--- config.mk ---
export PLATFORM = ihp-sg13g2
export DESIGN_NAME = lsu_dccm_arb_flat
export DESIGN_NICKNAME = d
export VERILOG_FILES = /design/src/rtl/lsu_dccm_arb_pkg.sv /design/src/rtl/lsu_dccm_arb_if.sv /design/src/rtl/lsu_dccm_starve_ctr.sv /design/src/rtl/lsu_dccm_arb.sv /design/src/flat_wrapper.sv
export SDC_FILE = /design/constraint.sdc
export NUM_CORES = 1
export LEC_CHECK = 0
export BUFFER_PORTS_ARGS = -buffer_cell sg13g2_buf_2
export CAP_MARGIN = 20
export CORE_MARGIN = 17
export CORE_UTILIZATION = 37
export CTS_CLUSTER_DIAMETER = 150
export DETAILED_ROUTE_END_ITERATION = 8
export GPL_TIMING_DRIVEN = 1
export HOLD_SLACK_MARGIN = 0.08
export PLACE_DENSITY = 0.95
export SYNTH_ARGS = -nofsm -noshare
export SYNTH_HDL_FRONTEND = slang
export SYNTH_SLANG_ARGS = --single-unit
--- constraint.sdc ---
create_clock -name clk -period 2.6 [get_ports clk]
set_input_delay 0.39 -clock clk [delete_from_list [all_inputs] [get_ports clk]]
set_output_delay 0.39 -clock clk [all_outputs]
set_load 0.01 [all_outputs]
--- src/rtl/lsu_dccm_arb_pkg.sv ---
// Shared types for the DCCM port arbiter: grant source encoding and default sizes.
package lsu_dccm_arb_pkg;

  localparam int DCCM_BITS_DEF   = 16;
  localparam int FDATA_WIDTH_DEF = 39;

  // Which requester owns the single DCCM slot this cycle.
  typedef enum logic [1:0] {
    SRC_NONE = 2'd0,
    SRC_LD   = 2'd1,
    SRC_ST   = 2'd2,
    SRC_DMA  = 2'd3
  } dccm_src_e;

  // One-hot view {dma, st, ld} of a grant source, handy for debug and checks.
  function automatic logic [2:0] src_onehot(dccm_src_e src);
    logic [2:0] oh;
    oh = 3'b000;
    case (src)
      SRC_LD:  oh = 3'b001;
      SRC_ST:  oh = 3'b010;
      SRC_DMA: oh = 3'b100;
      default: oh = 3'b000;
    endcase
    return oh;
  endfunction

endpackage

--- src/rtl/lsu_dccm_arb_if.sv ---
// DCCM array port bundle: the arbiter is master, the RAM model is slave.
interface lsu_dccm_arb_if #(
  parameter int DCCM_BITS   = 16,
  parameter int FDATA_WIDTH = 39
);
  logic                   rden;
  logic                   wren;
  logic [DCCM_BITS-1:0]   rd_addr;
  logic [DCCM_BITS-1:0]   wr_addr;
  logic [FDATA_WIDTH-1:0] wr_data;
  logic [FDATA_WIDTH-1:0] rd_data;

  modport master (
    output rden, wren, rd_addr, wr_addr, wr_data,
    input  rd_data
  );

  modport slave (
    input  rden, wren, rd_addr, wr_addr, wr_data,
    output rd_data
  );
endinterface

--- src/rtl/lsu_dccm_starve_ctr.sv ---
// Saturating, clearable wait counter with an "at max" flag.
// Clear wins over increment; the count sticks at MAX until cleared.
module lsu_dccm_starve_ctr #(
  parameter int MAX = 15,
  parameter int W   = $clog2(MAX + 1)
) (
  input  logic         clk,
  input  logic         rst,
  input  logic         inc,
  input  logic         clr,
  output logic [W-1:0] cnt,
  output logic         at_max
);

  logic [W-1:0] cnt_q;

  assign cnt    = cnt_q;
  assign at_max = (cnt_q == W'(MAX));

  // Count denied cycles, saturate at MAX, clear on service or withdrawal.
  always_ff @(posedge clk) begin
    if (rst || clr) begin
      cnt_q <= '0;
    end else if (inc && !at_max) begin
      cnt_q <= cnt_q + W'(1);
    end
  end

endmodule

--- src/rtl/lsu_dccm_arb.sv ---
// Single-port DCCM slot arbiter: load > (store <-> DMA round-robin),
// with DMA escalated to top priority after a run of denied cycles.
// DMA read data is returned one cycle after its grant.
module lsu_dccm_arb
  import lsu_dccm_arb_pkg::*;
#(
  parameter int DCCM_BITS      = DCCM_BITS_DEF,
  parameter int FDATA_WIDTH    = FDATA_WIDTH_DEF,
  parameter int DMA_STARVE_MAX = 15,
  parameter int CNT_W          = $clog2(DMA_STARVE_MAX + 1)
) (
  input  logic                   clk,
  input  logic                   rst,
  input  logic                   ld_req,
  input  logic [DCCM_BITS-1:0]   ld_addr,
  output logic                   ld_gnt,
  output logic                   ld_stall,
  input  logic                   st_req,
  input  logic [DCCM_BITS-1:0]   st_addr,
  input  logic [FDATA_WIDTH-1:0] st_wdata,
  output logic                   st_gnt,
  input  logic                   dma_req,
  input  logic                   dma_write,
  input  logic [DCCM_BITS-1:0]   dma_addr,
  input  logic [FDATA_WIDTH-1:0] dma_wdata,
  output logic                   dma_gnt,
  output logic                   dma_ready,
  output logic                   dma_rvalid,
  output logic [FDATA_WIDTH-1:0] dma_rdata,
  input  logic                   nonblock_dma_disable,
  lsu_dccm_arb_if.master         dccm
);

  dccm_src_e  src_sel;
  logic       rr_q;
  logic       dma_rd_pend_q;
  logic       starve_max;
  logic       starve_force;
  logic [CNT_W-1:0] starve_cnt;

  // Escalation only matters for a DMA that is actually waiting.
  assign starve_force = starve_max & dma_req & ~nonblock_dma_disable & ~rst;

  // Pick the owner of this cycle's DCCM slot.
  always_comb begin
    src_sel = SRC_NONE;
    if (!rst) begin
      if (starve_force)                     src_sel = SRC_DMA;
      else if (ld_req)                      src_sel = SRC_LD;
      else if (st_req && (!dma_req || !rr_q)) src_sel = SRC_ST;
      else if (dma_req)                     src_sel = SRC_DMA;
    end
  end

  assign ld_gnt   = (src_sel == SRC_LD);
  assign st_gnt   = (src_sel == SRC_ST);
  assign dma_gnt  = (src_sel == SRC_DMA);
  assign ld_stall = ld_req & ~ld_gnt;

  // What a DMA would see if it asked now, independent of dma_req.
  assign dma_ready = ~rst & (starve_force | (~ld_req & ~(st_req & ~rr_q)));

  // Steer the winner onto the DCCM port; idle fields are held at zero.
  always_comb begin
    dccm.rden    = 1'b0;
    dccm.wren    = 1'b0;
    dccm.rd_addr = '0;
    dccm.wr_addr = '0;
    dccm.wr_data = '0;
    case (src_sel)
      SRC_LD: begin
        dccm.rden    = 1'b1;
        dccm.rd_addr = ld_addr;
      end
      SRC_ST: begin
        dccm.wren    = 1'b1;
        dccm.wr_addr = st_addr;
        dccm.wr_data = st_wdata;
      end
      SRC_DMA: begin
        if (dma_write) begin
          dccm.wren    = 1'b1;
          dccm.wr_addr = dma_addr;
          dccm.wr_data = dma_wdata;
        end else begin
          dccm.rden    = 1'b1;
          dccm.rd_addr = dma_addr;
        end
      end
      default: ;
    endcase
  end

  // Round-robin pointer: the side just served yields to the other.
  always_ff @(posedge clk) begin
    if (rst)          rr_q <= 1'b0;
    else if (st_gnt)  rr_q <= 1'b1;
    else if (dma_gnt) rr_q <= 1'b0;
  end

  // Remember a DMA read in flight so its data is returned next cycle.
  always_ff @(posedge clk) begin
    if (rst) dma_rd_pend_q <= 1'b0;
    else     dma_rd_pend_q <= dma_gnt & ~dma_write;
  end

  assign dma_rvalid = dma_rd_pend_q & ~rst;
  assign dma_rdata  = dma_rvalid ? dccm.rd_data : '0;

  lsu_dccm_starve_ctr #(
    .MAX (DMA_STARVE_MAX),
    .W   (CNT_W)
  ) u_dma_starve (
    .clk    (clk),
    .rst    (rst),
    .inc    (dma_req & ~dma_gnt),
    .clr    (dma_gnt | ~dma_req | nonblock_dma_disable),
    .cnt    (starve_cnt),
    .at_max (starve_max)
  );

endmodule

--- src/flat_wrapper.sv ---
// flat-port wrapper written by rule: the top's interface ports become plain ports
module lsu_dccm_arb_flat import lsu_dccm_arb_pkg::*;
#(
  parameter int DCCM_BITS      = DCCM_BITS_DEF,
  parameter int FDATA_WIDTH    = FDATA_WIDTH_DEF,
  parameter int DMA_STARVE_MAX = 15,
  parameter int CNT_W          = $clog2(DMA_STARVE_MAX + 1)
)
  (clk, rst, ld_req, ld_addr, ld_gnt, ld_stall, st_req, st_addr, st_wdata, st_gnt, dma_req, dma_write, dma_addr, dma_wdata, dma_gnt, dma_ready, dma_rvalid, dma_rdata, nonblock_dma_disable, dccm_rden, dccm_wren, dccm_rd_addr, dccm_wr_addr, dccm_wr_data, dccm_rd_data);
  lsu_dccm_arb_if #(.DCCM_BITS(DCCM_BITS), .FDATA_WIDTH(FDATA_WIDTH)) dccm_i ();
  input  logic clk;
  input  logic rst;
  input  logic ld_req;
  input  logic [DCCM_BITS-1:0] ld_addr;
  output logic ld_gnt;
  output logic ld_stall;
  input  logic st_req;
  input  logic [DCCM_BITS-1:0] st_addr;
  input  logic [FDATA_WIDTH-1:0] st_wdata;
  output logic st_gnt;
  input  logic dma_req;
  input  logic dma_write;
  input  logic [DCCM_BITS-1:0] dma_addr;
  input  logic [FDATA_WIDTH-1:0] dma_wdata;
  output logic dma_gnt;
  output logic dma_ready;
  output logic dma_rvalid;
  output logic [FDATA_WIDTH-1:0] dma_rdata;
  input  logic nonblock_dma_disable;
  output wire logic [$bits(dccm_i.rden)-1:0] dccm_rden;
  output wire logic [$bits(dccm_i.wren)-1:0] dccm_wren;
  output wire logic [$bits(dccm_i.rd_addr)-1:0] dccm_rd_addr;
  output wire logic [$bits(dccm_i.wr_addr)-1:0] dccm_wr_addr;
  output wire logic [$bits(dccm_i.wr_data)-1:0] dccm_wr_data;
  input wire logic [$bits(dccm_i.rd_data)-1:0] dccm_rd_data;
  assign dccm_rden = dccm_i.rden;
  assign dccm_wren = dccm_i.wren;
  assign dccm_rd_addr = dccm_i.rd_addr;
  assign dccm_wr_addr = dccm_i.wr_addr;
  assign dccm_wr_data = dccm_i.wr_data;
  assign dccm_i.rd_data = dccm_rd_data;
  lsu_dccm_arb #(.DCCM_BITS(DCCM_BITS), .FDATA_WIDTH(FDATA_WIDTH), .DMA_STARVE_MAX(DMA_STARVE_MAX), .CNT_W(CNT_W)) u_core (.clk(clk), .rst(rst), .ld_req(ld_req), .ld_addr(ld_addr), .ld_gnt(ld_gnt), .ld_stall(ld_stall), .st_req(st_req), .st_addr(st_addr), .st_wdata(st_wdata), .st_gnt(st_gnt), .dma_req(dma_req), .dma_write(dma_write), .dma_addr(dma_addr), .dma_wdata(dma_wdata), .dma_gnt(dma_gnt), .dma_ready(dma_ready), .dma_rvalid(dma_rvalid), .dma_rdata(dma_rdata), .nonblock_dma_disable(nonblock_dma_disable), .dccm(dccm_i));
endmodule
==> flow_metrics.tcl, run 1 <==
set metrics [dict create \
    combPwrFrac_pct 52.2 \
    finalSetupViolations 0 \
    cts_tree "done" \
    status "finished clean" \
    antenna_found_initial 0 \
    htreeDepth 1 \
    leakagePower_nw 203 \
    swShare_pct 28.9 \
    cts_hold_buf 0 \
    fin_crit_sh_pct 79.9 \
    gp_congestion 0.623 \
    fin_skew_ns 0.00484 \
    startpoint_type "primary input" \
    synth_area_um2 3220 \
    wl_metal3_mm 7.09 \
    tightest_slew_ns 0.421 \
    slew_headroom_pct 83.2 \
    tns_ns 0 \
    area.sequential_um2 294 \
    p_switching_uw 117 \
    hold_viol 0 \
    syn_avg_cell_area_um2 9.77 \
    synth_top_area_cell "a21o_1" \
    pin_count 290 \
    die-height_um 127 \
    cts_setup_buffers 0 \
    drtPass1Iterations 4 \
    drt-total-wl_mm 16.2 \
    cap_violations 0 \
    core_area_um2 8400 \
    vias 3171 \
    drv_fanout 0 \
    die_w_um 127 \
    fill_cells 447 \
    required_ns 2.21 \
    stdcell_area_um2 5880 \
    crit_type "in -> out" \
    multi_input_area_um2 2210 \
    grt_pass1_vias 2990 \
    io_buffers 289 \
    synth_common_cells "74 x inv_1, 58 x nor3_1, 56 x a21o_1, 40 x and2_1, 20 x nand2_1" \
    fin_nets 811 \
    root_buffer "buf_4" \
    seqPwrFrac_pct 31.6 \
    pwr-share-clk_pct 16.2 \
    dr_wl_metal4_um 614 \
    syn_inst 329 \
    ant_nets 0 \
    cts_buffers 3 \
    holdWs_ns 0.319 \
    rsz0062_at_grt "false" \
    drt-initial-drc-count 311 \
    synth_seq_area_share_pct 9.14 \
    synth_flop_cell "dfrbpq_1" \
    synth_cell_types 25 \
    synth-seq-cells 6 \
    maxSlewViolCount 0 \
    cp-end-kind "output pin" \
    synthTopCellsByArea "a21o_1 22%, nor3_1 16%, inv_1 13%" \
    post_cts_resized 0 \
    clock_sinks 6 \
    clk_latency_ns 0.16 \
    drc 0 \
    grt_pass1_wl_mm 22.5 \
    critPathMaxFanout 8 \
    clock_path_buffers 2 \
    area_growth_pct 83.0 \
    vdd_ir_drop_max_uv 846 \
    num_antenna_cells 0 \
    dieArea_um2 16200 \
    drt-metal2-wl_mm 8.51 \
    rows 24 \
    place_hpwl_mm 14.7 \
    netlist.area_leader.share_pct 22.1 \
    grt_max_degree 9 \
    yosysMostFrequentCell "inv_1" \
    drive_gt1_share_pct 46.3 \
    fmax_ghz 0.481 \
    grt-ovfl-total 0 \
    nWellTaps 0 \
    vias_per_cell 4.98 \
    power_density_nw_per_um2 68.9 \
    grt_util_all_layers_pct 12.7 \
    hold_path_class "reg -> reg" \
    worstPathArrival_ns 1.69 \
    p_int_uw 288 \
    dpl_cell_area_um2 5840 \
    yosysWarnings 1 \
    wl_per_cell_um 25.4 \
    fin_crit_ns 2.08 \
    clk_pin_slew_ns 0.03 \
    start_util_pct 38.3 \
]
## flip-flops by register name, summed over array words and instances, names as in the netlist
| signal | flops |
|---|---|
| u_core.dma_rd_pend_q | 1 |
| u_core.rr_q | 1 |
| u_core.u_dma_starve.cnt | 4 |
## kinds of logic (layout without fill, tap and decap cells)
group | after synthesis | count (layout) | share of synthesized area (%)
other | 1 | 6 | 0.226
and+or+nand+nor | 143 | 143 | 39.3
xor gates and xnor gates | 2 | 2 | 0.903
DFF | 6 | 6 | 9.14
buffers and inverters | 100 | 403 | 22.0
AOI/OAI and AO/OA | 77 | 77 | 28.4
## final timing paths
kind | from | end | slack [ns] | cells past startpoint
min reg2reg | u_core.rr_q | u_core.rr_q | 0.32 | 2
max reg2reg | u_core.u_dma_starve.cnt[1] | u_core.dma_rd_pend_q | 1.37 | 5
max | rst | dccm_wr_data[6] | 0.52 | 8
min | u_core.rr_q | u_core.rr_q | 0.32 | 2
## cell type report
class,instances,share of cell area (%)
inverter,74,6.85
multi-input combinational,222,37.5
timing repair buffer,326,49.2
tie,6,0.740
clock buffer,3,0.740
sequential,6,5.00
## through the flow
stage | utilization (%) | cells | setup slack (ns) | power (mW)
final | 70.0 | 637 | 0.522 | 0.405
after global routing | 70.0 | 637 | 0.357 | 0.429
after CTS | 70.0 | 637 | 0.546 | 0.405
after detailed placement | 69.5 | 634 | 0.553 | 0.339
after global placement | 69.5 | 634 | 0.620 | 0.331
after floorplan | - | 334 | 1.12 | 0.202
## critical path: stages
cell and delay [ns]:
buf_2 0.09, nor2_1 0.12, nand3_1 0.39, buf_1 0.22, buf_1 0.16, nor3_1 0.12
a21o_1 0.11, buf_2 0.08
## placed cells by master, fill, tap and decap left out, drive strengths merged
master	instances
o21ai	18
inv	74
buf	329
nor2	7
nand3	2
nor2b	5
nor3	58
nand3b	2
xnor2	1
xor2	1
nand2	20
or2	2
nand2b	4
nor4	1
and4	1
a21oi	3
tiehi	6
a21o	56
and2	40
nand4	1
dfrbpq	6
## power by group through the flow
stage	sequential [mW]	clock, mW	combinational [mW]
after floorplan	0.129	0	0.0729
after global placement	0.129	0	0.202
after detailed placement	0.129	0	0.209
after CTS	0.128	0.0669	0.210
after global routing	0.128	0.0724	0.228
final	0.128	0.0656	0.211
## per-layer routing
layer | GRT usage, % | part of all wire, % | vias up
Metal1 | - | - | 1653
Metal2 | 32.5 | 52 | 1404
Metal3 | 19.5 | 44 | 114
Metal4 | 0.444 | 3.8 | 0
Metal5 | 0 | 0 | -
(Power assumes the default switching activity.)
==> run 2, diff against run 1 <==
- ABC_AREA: default -> 1
- CORE_UTILIZATION: 37 -> 33
- clock period: 2.6 -> 2.1 ns (I/O delays scaled with it)
==> flow_metrics.tcl, run 2 <==
set metrics [dict create \
    root_buffer "buf_4" \
    synthTopCellsByArea "o21ai_1 23%, nand2_1 19%, inv_1 16%" \
    synth_common_cells "86 x inv_1, 76 x nand2_1, 73 x o21ai_1, 41 x nor2b_1, 13 x nand2_2" \
    grt_pass1_wl_mm 21.3 \
    rsz0062_at_grt "false" \
    layout_commonest_cell "buf_2" \
    p_switching_uw 153 \
    largest_reg_flops 4 \
    drt-total-wl_mm 15.5 \
    status "finished clean" \
    yosys.area_share.xor_xnor_pct 0 \
    hold_viol 0 \
    worstPathArrival_ns 1.63 \
    synth_seq_area_share_pct 9.99 \
    wl_metal3_mm 7.16 \
    die-height_um 128 \
    cts_buffers 3 \
    startpoint_type "flip-flop" \
    gp_congestion 0.627 \
    cp-end-kind "output pin" \
    synth_flop_cell "dfrbpq_1" \
    grt_max_degree 9 \
    leakagePower_nw 226 \
    place_hpwl_mm 14.3 \
    antenna_found_initial 0 \
    grt-ovfl-total 0 \
    synth-seq-cells 6 \
    cts_hold_buf 0 \
    drc 0 \
    hold_path_class "in -> reg" \
    cts_setup_buffers 0 \
    synth_compound_area_share_pct 24.5 \
    synth_top_area_cell "o21ai_1" \
    yosysWarnings 1 \
    crit_type "reg -> out" \
    wl_per_cell_um 24.2 \
    syn_inst 334 \
    die_w_um 128 \
    dr_wl_metal4_um 510 \
    synth_area_um2 2940 \
    clock_path_buffers 2 \
    yosysMostFrequentCell "inv_1" \
    synth_mux_area_share_pct 0 \
    finalSetupViolations 0 \
    drt-initial-drc-count 166 \
    area_growth_pct 91.3 \
    grt_util_all_layers_pct 11.8 \
    post_cts_resized 0 \
    power_density_nw_per_um2 91.8 \
    clock_sinks 6 \
    fin_nets 817 \
    grt_pass1_vias 2954 \
    tns_ns 0 \
    cap_violations 0 \
    drtPass1Iterations 5 \
    combPwrFrac_pct 54.0 \
    power_uw 517 \
    fin_crit_sh_pct 92.5 \
    clk_latency_ns 0.16 \
    p_int_uw 364 \
    netlist.area_leader.share_pct 22.5 \
    io_buffers 289 \
    synth-simple-area-share_pct 40.4 \
    pwr-share-clk_pct 15.4 \
    fmax_ghz 0.515 \
    holdWs_ns 0.313 \
    pre_cts_ws_ns 0.200 \
    stdcell_area_um2 5630 \
    fin_crit_ns 1.94 \
    tightest_slew_ns 0.204 \
    seqPwrFrac_pct 30.6 \
    vdd_ir_drop_max_uv 1640 \
    swShare_pct 29.6 \
    nWellTaps 0 \
    rows 24 \
    maxSlewViolCount 0 \
    clk_pin_slew_ns 0.03 \
    drive_gt1_share_pct 48.8 \
    core_area_um2 8530 \
    drv_fanout 0 \
    dieArea_um2 16500 \
    vias 3009 \
    fill_cells 477 \
    dpl_cell_area_um2 5580 \
    synth_cell_types 18 \
    vias_per_cell 4.68 \
    fin_skew_ns 0.000479 \
    slew_headroom_pct 91.9 \
    ant_nets 0 \
    pin_count 290 \
    synth_comb_area_leader "simple AND/OR/NAND/NOR gates" \
    htreeDepth 1 \
    cts_tree "done" \
    required_ns 1.78 \
    fin_ws_ns 0.157 \
    start_util_pct 34.5 \
    syn_avg_cell_area_um2 8.81 \
    drt-metal2-wl_mm 7.86 \
    num_antenna_cells 0 \
    layout_common_cells "292 x buf_2, 86 x inv_1, 76 x nand2_1" \
    critPathMaxFanout 8 \
]
-- run 2: path summary, 6_finish.rpt --
kind | from | to | slack [ns] | cells past startpoint
worst max register to register | u_core.u_dma_starve.cnt[1] | u_core.rr_q | 0.94 | 8
worst min register to register | u_core.u_dma_starve.cnt[1] | u_core.u_dma_starve.cnt[1] | 0.32 | 2
worst max-delay path | u_core.u_dma_starve.cnt[1] | dccm_wr_data[23] | 0.16 | 11
worst min-delay path | rst | u_core.rr_q | 0.31 | 2
-- run 2: power by group through the flow --
stage | clock (mW) | combinational [mW] | sequential, mW
6_report | 0.0793 | 0.279 | 0.158
5_1_grt | 0.0878 | 0.301 | 0.158
4_1_cts | 0.0798 | 0.278 | 0.158
3_5_place_dp | 0 | 0.277 | 0.160
3_3_place_gp | 0 | 0.269 | 0.159
2_1_floorplan | 0 | 0.101 | 0.159
-- run 2: stage by stage --
| step | util, % | instances |
|---|---|---|
| 2_1_floorplan | - | 339 |
| 3_3_place_gp | 65.4 | 640 |
| 3_5_place_dp | 65.4 | 640 |
| 4_1_cts | 65.9 | 643 |
| 5_1_grt | 65.9 | 643 |
| 6_report | 65.9 | 643 |
-- run 2: area by class of cell --
| class | instances | area, µm² | area share, % |
|---|---|---|---|
| repair buffers | 319 | 2860 | 50.9 |
| flip-flops and latches | 6 | 294 | 5.22 |
| inverters | 87 | 475 | 8.45 |
| clock buffers | 3 | 43.5 | 0.774 |
| multi-input cells | 222 | 1910 | 33.9 |
| tie cells | 6 | 43.5 | 0.774 |
-- run 2: cells by family after synthesis --
logic type	Yosys count
AOI/OAI and AO/OA	79
other	1
DFF	6
and+or+nand+nor	143
buffers and inverters	105
-- run 2: critical path, stage by stage (launching register included) --
cell      delay (ns)
dfrbpq_1        0.20
nand3_1         0.13
nor2_2          0.10
nand2_2         0.09
nand2_2         0.07
nand2_2         0.12
nor2_2          0.20
buf_8           0.14
buf_1           0.16
nand2_1         0.10
o21ai_1         0.06
buf_2           0.11
-- run 2: metal layers --
metal	GRT usage, %	vias up	part of all wire [%]
Metal3	19.0	111	46
Metal1	-	1605	-
Metal5	0	-	0.039
Metal4	0.0577	2	3.3
Metal2	29.4	1291	51
